$ cat src/rtl/complex_sqrt_if.sv
// Handshake and data bundle for the complex square-root block.
// Latency: n/a (wires only).
// Backpressure: in_valid/in_ready on the sample side, out_valid/out_ready on the result side.
//
// Ports (slave = the square-root block):
//   in_valid, sReal, sImag, out_ready : driven by the master
//   in_ready, out_valid, rReal, rImag : driven by the slave
interface complex_sqrt_if #(
    parameter int WIDTH = 16
);
    logic             in_valid;
    logic             in_ready;
    logic [WIDTH-1:0] sReal;
    logic [WIDTH-1:0] sImag;
    logic             out_valid;
    logic             out_ready;
    logic [WIDTH-1:0] rReal;
    logic [WIDTH-1:0] rImag;

    modport slave (
        input  in_valid,
        input  sReal,
        input  sImag,
        input  out_ready,
        output in_ready,
        output out_valid,
        output rReal,
        output rImag
    );

    modport master (
        output in_valid,
        output sReal,
        output sImag,
        output out_ready,
        input  in_ready,
        input  out_valid,
        input  rReal,
        input  rImag
    );
endinterface

$ cat src/rtl/complex_sqrt.sv
// Principal complex square root of one signed sample using one shared bit-serial isqrt engine.
// Latency: out_valid rises 3*WIDTH+3 edges after the accepting edge; one operation in flight.
// Backpressure: in_ready only in IDLE; result held with out_valid high until out_ready.
//
// Ports:
//   clk  : rising-edge clock
//   rst  : asynchronous, active-low reset
//   io   : complex_sqrt_if.slave -- sample in (in_valid/in_ready, sReal, sImag),
//          result out (out_valid/out_ready, rReal >= 0, rImag two's complement)
// Build option: define COMPLEX_SQRT_ROUND_EN to round the x and y passes to nearest
// (the magnitude pass always floors). Latency is the same either way.
module complex_sqrt #(
    parameter int WIDTH = 16
) (
    input  logic          clk,
    input  logic          rst,
    complex_sqrt_if.slave io
);

    localparam int W   = WIDTH;
    localparam int CW  = $clog2(WIDTH);
    // Working remainder during a step: previous remainder plus two radicand bits.
    localparam int RW  = WIDTH + 3;
    // Stored remainder: bounded by 2*root, so one bit wider than the root.
    localparam int RMW = WIDTH + 1;

    localparam logic [2:0] IDLE   = 3'd0;
    localparam logic [2:0] MAG    = 3'd1;
    localparam logic [2:0] ROOT_M = 3'd2;
    localparam logic [2:0] PREP   = 3'd3;
    localparam logic [2:0] ROOT_X = 3'd4;
    localparam logic [2:0] ROOT_Y = 3'd5;
    localparam logic [2:0] DONE   = 3'd6;

    logic [2:0]     state_q,     state_d;
    logic [CW-1:0]  cnt_q,       cnt_d;
    logic [W-1:0]   a_q,         a_d;
    logic [W-1:0]   b_q,         b_d;
    logic [W-1:0]   mag_q,       mag_d;
    logic [W-1:0]   py_q,        py_d;
    logic [W-1:0]   x_q,         x_d;
    logic [2*W-1:0] rad_q,       rad_d;
    logic [RMW-1:0] rem_q,       rem_d;
    logic [W-1:0]   root_q,      root_d;
    logic [W-1:0]   r_real_q,    r_real_d;
    logic [W-1:0]   r_imag_q,    r_imag_d;
    logic           out_valid_q, out_valid_d;

    // ------------------------------------------------------------------
    // Datapath helpers
    // ------------------------------------------------------------------
    logic signed [2*W-1:0] a_ext;
    logic signed [2*W-1:0] b_ext;
    logic [2*W-1:0]        sum_sq;
    logic [W:0]            mag_ext;
    logic [W:0]            a_sx;
    logic [W-1:0]          px;
    logic [W-1:0]          py;

    always_comb begin
        a_ext  = {{W{a_q[W-1]}}, a_q};
        b_ext  = {{W{b_q[W-1]}}, b_q};
        // Each square is at most 2^(2W-2), so the sum fits 2W bits unsigned.
        sum_sq = $unsigned(a_ext * a_ext) + $unsigned(b_ext * b_ext);

        // mag >= |a|, so both (mag + a) and (mag - a) lie in [0, 2^(W+1)) and the
        // W+1-bit modular result is exact; the shift brings them back to W bits.
        mag_ext = {1'b0, mag_q};
        a_sx    = {a_q[W-1], a_q};
        px      = W'((mag_ext + a_sx) >> 1);
        py      = W'((mag_ext - a_sx) >> 1);
    end

    // ------------------------------------------------------------------
    // Restoring isqrt step: bring down two radicand bits, try (4*root + 1).
    // ------------------------------------------------------------------
    logic [RW-1:0]  rem_sh;
    logic [RW-1:0]  trial;
    logic           take;
    logic [RMW-1:0] rem_nxt;
    logic [W-1:0]   root_nxt;
    logic [2*W-1:0] rad_nxt;
    logic [W-1:0]   res_fin;
    logic           last;

    always_comb begin
        rem_sh   = {rem_q, rad_q[2*W-1 -: 2]};
        trial    = {1'b0, root_q, 2'b01};
        take     = (rem_sh >= trial);
        rem_nxt  = RMW'(take ? (rem_sh - trial) : rem_sh);
        root_nxt = {root_q[W-2:0], take};
        rad_nxt  = {rad_q[2*W-3:0], 2'b00};
        last     = (cnt_q == CW'(WIDTH - 1));
    end

    // Final value of the x / y passes as seen on their last iteration.
`ifdef COMPLEX_SQRT_ROUND_EN
    // Round to nearest: radicand - q^2 > q means the radicand is past (q + 0.5)^2.
    always_comb begin
        res_fin = (rem_nxt > {1'b0, root_nxt}) ? (root_nxt + W'(1)) : root_nxt;
    end
`else
    always_comb begin
        res_fin = root_nxt;
    end
`endif

    // ------------------------------------------------------------------
    // Control
    // ------------------------------------------------------------------
    always_comb begin
        state_d     = state_q;
        cnt_d       = cnt_q;
        a_d         = a_q;
        b_d         = b_q;
        mag_d       = mag_q;
        py_d        = py_q;
        x_d         = x_q;
        rad_d       = rad_q;
        rem_d       = rem_q;
        root_d      = root_q;
        r_real_d    = r_real_q;
        r_imag_d    = r_imag_q;
        out_valid_d = out_valid_q;

        // The engine advances in every root pass; loads below override it.
        if (state_q == ROOT_M || state_q == ROOT_X || state_q == ROOT_Y) begin
            rad_d  = rad_nxt;
            rem_d  = rem_nxt;
            root_d = root_nxt;
            cnt_d  = last ? '0 : (cnt_q + CW'(1));
        end

        case (state_q)
            IDLE: begin
                if (io.in_valid) begin
                    a_d     = io.sReal;
                    b_d     = io.sImag;
                    state_d = MAG;
                end
            end
            MAG: begin
                rad_d   = sum_sq;
                rem_d   = '0;
                root_d  = '0;
                cnt_d   = '0;
                state_d = ROOT_M;
            end
            ROOT_M: begin
                if (last) begin
                    mag_d   = root_nxt;
                    state_d = PREP;
                end
            end
            PREP: begin
                rad_d   = {{W{1'b0}}, px};
                rem_d   = '0;
                root_d  = '0;
                cnt_d   = '0;
                py_d    = py;
                state_d = ROOT_X;
            end
            ROOT_X: begin
                if (last) begin
                    x_d     = res_fin;
                    rad_d   = {{W{1'b0}}, py_q};
                    rem_d   = '0;
                    root_d  = '0;
                    state_d = ROOT_Y;
                end
            end
            ROOT_Y: begin
                if (last) begin
                    r_real_d = x_q;
                    // b == 0 with a < 0 lands here with the sign bit clear: +j*y.
                    r_imag_d = b_q[W-1] ? ('0 - res_fin) : res_fin;
                    state_d  = DONE;
                end
            end
            DONE: begin
                // The result registers settle on DONE entry; out_valid follows one
                // edge later and drops on the transfer edge.
                if (out_valid_q && io.out_ready) begin
                    out_valid_d = 1'b0;
                    state_d     = IDLE;
                end else begin
                    out_valid_d = 1'b1;
                end
            end
            default: begin
                state_d     = IDLE;
                out_valid_d = 1'b0;
            end
        endcase
    end

    always_ff @(posedge clk or negedge rst) begin
        if (!rst) begin
            state_q     <= IDLE;
            cnt_q       <= '0;
            a_q         <= '0;
            b_q         <= '0;
            mag_q       <= '0;
            py_q        <= '0;
            x_q         <= '0;
            rad_q       <= '0;
            rem_q       <= '0;
            root_q      <= '0;
            r_real_q    <= '0;
            r_imag_q    <= '0;
            out_valid_q <= 1'b0;
        end else begin
            state_q     <= state_d;
            cnt_q       <= cnt_d;
            a_q         <= a_d;
            b_q         <= b_d;
            mag_q       <= mag_d;
            py_q        <= py_d;
            x_q         <= x_d;
            rad_q       <= rad_d;
            rem_q       <= rem_d;
            root_q      <= root_d;
            r_real_q    <= r_real_d;
            r_imag_q    <= r_imag_d;
            out_valid_q <= out_valid_d;
        end
    end

    assign io.in_ready  = (state_q == IDLE);
    assign io.out_valid = out_valid_q;
    assign io.rReal     = r_real_q;
    assign io.rImag     = r_imag_q;

endmodule

$ cat src/flat_wrapper.sv
// flat-port wrapper written by rule: the top's interface ports become plain ports
module complex_sqrt_flat 
#(
    parameter int WIDTH = 16
)
  (clk, rst, io_in_valid, io_sReal, io_sImag, io_out_ready, io_in_ready, io_out_valid, io_rReal, io_rImag);
  complex_sqrt_if #(.WIDTH(WIDTH)) io_i ();
  input  logic clk;
  input  logic rst;
  input wire logic [$bits(io_i.in_valid)-1:0] io_in_valid;
  input wire logic [$bits(io_i.sReal)-1:0] io_sReal;
  input wire logic [$bits(io_i.sImag)-1:0] io_sImag;
  input wire logic [$bits(io_i.out_ready)-1:0] io_out_ready;
  output wire logic [$bits(io_i.in_ready)-1:0] io_in_ready;
  output wire logic [$bits(io_i.out_valid)-1:0] io_out_valid;
  output wire logic [$bits(io_i.rReal)-1:0] io_rReal;
  output wire logic [$bits(io_i.rImag)-1:0] io_rImag;
  assign io_i.in_valid = io_in_valid;
  assign io_i.sReal = io_sReal;
  assign io_i.sImag = io_sImag;
  assign io_i.out_ready = io_out_ready;
  assign io_in_ready = io_i.in_ready;
  assign io_out_valid = io_i.out_valid;
  assign io_rReal = io_i.rReal;
  assign io_rImag = io_i.rImag;
  complex_sqrt #(.WIDTH(WIDTH)) u_core (.clk(clk), .rst(rst), .io(io_i));
endmodule
$ cat config.mk
export PLATFORM = asap7
export DESIGN_NAME = complex_sqrt_flat
export DESIGN_NICKNAME = d
export VERILOG_FILES = /design/src/rtl/complex_sqrt_if.sv /design/src/rtl/complex_sqrt.sv /design/src/flat_wrapper.sv
export SDC_FILE = /design/constraint.sdc
export NUM_CORES = 2
export LEC_CHECK = 0
export CORE_MARGIN = 0.5
export CORE_UTILIZATION = 59
export CORNER = TC
export CTS_CLUSTER_SIZE = 24
export DETAILED_ROUTE_END_ITERATION = 12
export DONT_BUFFER_PORTS = 1
export PLACE_DENSITY = 0.8
export SYNTH_ARGS = -nofsm -noshare
export SYNTH_HDL_FRONTEND = slang
export SYNTH_SLANG_ARGS = --single-unit
$ cat constraint.sdc
# times in ps, capacitances in fF
create_clock -name clk -period 1070 [get_ports clk]
set_clock_uncertainty 20 [all_clocks]
set_input_delay 267.5 -clock clk [delete_from_list [all_inputs] [get_ports clk]]
set_output_delay 267.5 -clock clk [all_outputs]
set_load 1 [all_outputs]
# Word level (Yosys, flattened, before mapping)
# Index checks and enable logic that the tools add are counted.
dict set report totals {
  register_bits 185
  input_bits 36
  output_inout_bits 34
  word_cells 68
}
dict set report op_classes {
  addsub 6
  mul 2
  magnitude_cmp 1
  n_eq_ne 12
  muxes 22
  reduce_logical 12
}
# cell n
set ops {}
lappend ops {{one-hot mux 32 bit (3 select lines)} 1}
lappend ops {{multiplier 16 x 16 -> 32 bit} 2}
lappend ops {{2-to-1 mux 32 bit} 2}
lappend ops {{2-to-1 mux 17 bit} 3}
lappend ops {{2-to-1 mux 16 bit} 3}
lappend ops {{one-hot mux 17 bit (2 select lines)} 1}
lappend ops {{adder 32 bit} 1}
lappend ops {{one-hot mux 16 bit (2 select lines)} 1}
lappend ops {{one-hot mux 3 bit (7 select lines)} 1}
lappend ops {{greater-or-equal comparator 19 x 18 -> 1 bit} 1}
lappend ops {{adder 16 x 17 -> 17 bit} 1}
lappend ops {{subtractor 16 x 17 -> 17 bit} 1}
lappend ops {{subtractor 17 bit} 1}
lappend ops {{subtractor 1 x 16 -> 16 bit (first input constant)} 1}
lappend ops {{2-to-1 mux 3 bit} 5}
lappend ops {{2-to-1 mux 4 bit} 3}
lappend ops {{== test 3 bit (second input constant)} 3}
lappend ops {{inequality test 2 x 1 -> 1 bit (second input constant)} 4}
lappend ops {{AND reduction 2 bit} 4}
lappend ops {{== test 3 x 2 -> 1 bit (second input constant)} 2}
lappend ops {{OR reduction 6 bit} 1}
lappend ops {{AND reduction 5 bit} 1}
lappend ops {{adder 4 x 1 -> 4 bit (second input constant)} 1}
lappend ops {{== test 4 bit (second input constant)} 1}
lappend ops {{9 further kinds} 10}

# Longest topological paths before layout
dict set report depth {
  word_depth 6
  depth_mapped 31
  ltp_nobuf 29
}

# Worst setup path after synthesis
# OpenSTA, ideal clock, no wires.
dict set report synth_path {
  path_type {register to register}
  from {register u_core.a_q[2]}
  to {register u_core.rad_q[31]}
  setup_time_ps 8.7
  t_arrival_ps 1142.8
  required_time_ps 1041.3
  path_slack_ps -101.6
  path_stages_with_launch 30
  path_buffers 3
  synth_period_minus_slack_ps 1171.6
  path_cell_list {DFFASRHQNx1 BUFx2 BUFx2 BUFx2 OR2x2 FAx1 XNOR2x2 XNOR2x2 FAx1 INVx1 FAx1 INVx1 FAx1 INVx1 FAx1 INVx1 FAx1 INVx1 FAx1 MAJx2 MAJx2 OA211x2 OR4x1 AO21x1 AO221x1 OA21x2 AO21x2 OA21x2 OA211x2 OR3x1}
}
dict set report synth_via {
  elab_chain_cells 3
}
# item line
set synth_rtl {}
lappend synth_rtl {{start, declared} complex_sqrt.sv:37} ;# logic [W-1:0] a_q, a_d;
lappend synth_rtl {{start signal, assigned} complex_sqrt.sv:201} ;# a_q <= '0;
lappend synth_rtl {{start signal, assigned} complex_sqrt.sv:215} ;# a_q <= a_d;
lappend synth_rtl {{multiplier 16 x 16 -> 32 bit} complex_sqrt.sv:64} ;# sum_sq = $unsigned(a_ext * a_ext) + $unsigned(b_ext * b_ext);
lappend synth_rtl {{adder 32 bit} complex_sqrt.sv:64}
lappend synth_rtl {{one-hot mux 32 bit (3 select lines)} complex_sqrt.sv:134} ;# case (state_q)
lappend synth_rtl {{net u_core.rad_d[31]} complex_sqrt.sv:42} ;# logic [2*W-1:0] rad_q, rad_d;
lappend synth_rtl {{end signal, assigned} complex_sqrt.sv:220} ;# rad_q <= rad_d;
lappend synth_rtl {{end, declared} complex_sqrt.sv:42}
# The timed path passes the listed nets, and every way through them passes these cells.
# A chain may end at the register's enable or synchronous reset.

# Worst setup path in the final report
dict set report layout_path {
  from {register u_core.a_q[3]}
  to {register u_core.rad_q[31]}
}
# Same word-level chain as after synthesis.

==> reports/summary.txt <==
Most frequent cells in the layout: 764 x INVx1, 396 x FAx1, 275 x XNOR2x2, 268 x NOR2x1
DRC: 0
Largest net degree at the start of global routing: 186
DR iter-0 viols: 732
Worst R2R Setup Slack: -8 ps
Vias in the first global route: 24620
Worst-Margin Slew: 267 ps
Drt pass-1 iters: 4
CTS tree: built
Avg Cell Area, Syn: 0.121 µm²
Starting density of the core: 0.594
M2 wire length: 2.54 mm
Violated checks: setup timing
Final WS setup: -8.32 ps
Critical path's largest stage delay: 66 ps
Yosys top cell by area: FAx1
Crit path to: u_core.rad_q[31]$_DFF_PN0_
I/O pins: 70
Worst setup SP type: flip-flop
CTS Buf Count: 17
Clock sink count: 185
Netlist cell types: 46
Max H-tree Level: 4
Wire length per cell: 2.12 µm
Cell area after layout: 429 µm²
CP Data Required Time: 1125 ps
DR vias/cell: 7.17
Crit-path max FO: 6
M3 routed WL: 4.23 mm
M4 routed WL: 1.09 mm
Die Y: 27.0 µm
Slew Limit Headroom: 0.164
Outcome: complete, but fails checks
Register bit total from synthesis: 185
Minimum clock period: 1078 ps
Max Cap Violations: 0
Fin. Hold Viols: 0
Setup Viol. Count Final: 4
Post-Route WL: 7.97 mm
Crit. End Element: flip-flop
Gr usage total: 0.134
Crit path from: u_core.a_q[3]$_DFFE_PN0P_
Placed cells: 3655
Register area share after synthesis: 0.175
Synth top area share: 0.202
Grt ovf: 0
Max Fclk: 0.927 GHz
Diode count: 0
Critical R2R Launch: u_core.a_q[3]$_DFFE_PN0P_
Ys async rst share: 1.00
Reg2reg end: u_core.rad_q[31]$_DFF_PN0_
Warnings, synthesis: 1
Crit-path slowest cell: DFFASRHQNx1
Gate Count Post-Synth: 3301
RSZ-0062 raised after global routing: yes
Cts hold-fix bufs: 0
Placed Area: 413 µm²
Area delta synth->final: 7.12%
Synth Flop Type: DFFASRHQNx1
Later-pin clock latency in the skew report: 86 ps
Non-Filler Instances: 3756
Clock transition at path regs: 15 ps
Die W: 27.0 µm
Fraction of layout cells with a size suffix above 1: 0.329
Vias after detailed routing: 26937
Fin nets: 3934
Area of the die: 731 µm²
Clock root buffer: BUFx8
Most common cell after layout, fill and taps aside: INVx1
Post-DRT Antenna Nets: 0
Hold Crit Class: reg -> reg
Routability cong.: 0.650
TNS Setup: -22.2 ps
Core Area: 673 µm²
I/O Buffers: 0
Hpwl dp: 6.37 mm
First-pass GRT wire length: 12.7 mm
Arr. time, crit path: 1133 ps
Worst-case reg-to-reg path depth: 30
Cell mode on critical path: FAx1
Ranking of synthesized cells by area: FAx1 20%, DFFASRHQNx1 18%, XNOR2x2 11%, INVx1 8.4%, NOR2x1 6.0%
Hold depth: 1
Tcrit/Tclk final: 1.01
Buffer depth of the longest clock path: 2
Row count: 96
Critical setup path kind: reg -> reg
Post-Syn Area: 400 µm²
Max-slew violations: 0
==> kinds of logic (layout without fill, tap and decap cells) <==
logic type	Yosys count	in the layout	synth area share
buffers and inverters	946	976	0.117
and+or+nand+nor	788	788	0.174
adders and majority gates	552	552	0.253
AOI/OAI and AO/OA	433	433	0.121
xor gates and xnor gates	396	396	0.159
DFF	185	185	0.175
other	1	185	0.000109
==> per-layer routing <==
layer,GRT usage,share of wire
M6,0,0.00075
M4,0.0332,0.14
M3,0.286,0.53
M7,0,0
M2,0.319,0.32
M5,0.0148,0.013
==> area by class of cell <==
cell class	instances	area (µm²)
multi-input cells	2169	283
fillers	3276	245
flip-flops and latches	185	70.1
inverters	771	33.9
repair buffers	173	17.9
tie cells	185	8.09
well taps	241	7.03
clock buffers	19	5.55
clock inverters	13	2.68
==> cell usage after synthesis, types with 5 or more instances <==
cell type / instances
AND2x2: 141
AND3x1: 36
AND4x1: 18
AO21x1: 145
AO221x1: 10
AO22x1: 9
AO31x2: 6
AO32x1: 17
AOI211x1: 6
AOI21x1: 26
BUFx2: 161
BUFx3: 10
DFFASRHQNx1: 185
FAx1: 396
INVx1: 770
MAJx2: 156
NAND2x1: 166
NOR2x1: 273
OA211x2: 46
OA21x2: 89
OA222x2: 10
OA33x2: 7
OAI21x1: 40
OAI22x1: 5
OR2x2: 83
OR3x1: 51
OR4x1: 12
XNOR2x1: 7
XNOR2x2: 275
XOR2x2: 114
==> state kept, by name, indices dropped and copies added, names as in the netlist <==
name and count:
u_core.b_q 16, u_core.mag_q 16, u_core.cnt_q 4, u_core.root_q 16
u_core.io.rReal 16, u_core.x_q 16, u_core.a_q 16, u_core.py_q 16
u_core.rad_q 32, u_core.rem_q 17, u_core.io.rImag 16, u_core.state_q 3
u_core.io.out_valid 1
==> metrics by stage <==
stage	util	hold WS [ps]	setup slack [ps]
final	0.637	36.1	-8.32
after global routing	0.637	38.1	-39.2
after CTS	0.630	38.0	0.0336
after detailed placement	0.613	38.6	-58.0
after global placement	0.613	37.7	-39.9
after floorplan	-	36.3	-49.5
==> worst min-delay path by stage <==
stage	start	slack [ps]	endpoint
final	u_core.py_q[1]$_DFFE_PN0P_	36	u_core.rad_q[1]$_DFF_PN0_
after global routing	u_core.py_q[1]$_DFFE_PN0P_	38	u_core.rad_q[1]$_DFF_PN0_
after CTS	u_core.py_q[1]$_DFFE_PN0P_	38	u_core.rad_q[1]$_DFF_PN0_
after detailed placement	u_core.py_q[1]$_DFFE_PN0P_	39	u_core.rad_q[1]$_DFF_PN0_
after global placement	u_core.py_q[1]$_DFFE_PN0P_	38	u_core.rad_q[1]$_DFF_PN0_
after floorplan	u_core.io.out_valid$_DFFE_PN0N_	36	u_core.io.out_valid$_DFFE_PN0N_
==> critical path, delay by kind of cell, from the launching register on <==
family | cells | cell delay [ps]
XOR/XNOR | 2 | 76
AO/OA/AOI/OAI | 8 | 240
buffers and inverters | 10 | 231
adder cells (fa/ha/maj) | 7 | 347
flip-flops | 1 | 66
AND/OR/NAND/NOR | 3 | 85
==> timing repair <==
item	CTS	global route
resized for setup	5	18
pin swaps	25	48
cloned	1	2
setup buffers	30	35
setup endpoints to repair	9	8
hold endpoints to repair	0	0
Power is not shown: default switching activity piles up to over one toggle a cycle in this logic, so the estimate is an artifact.
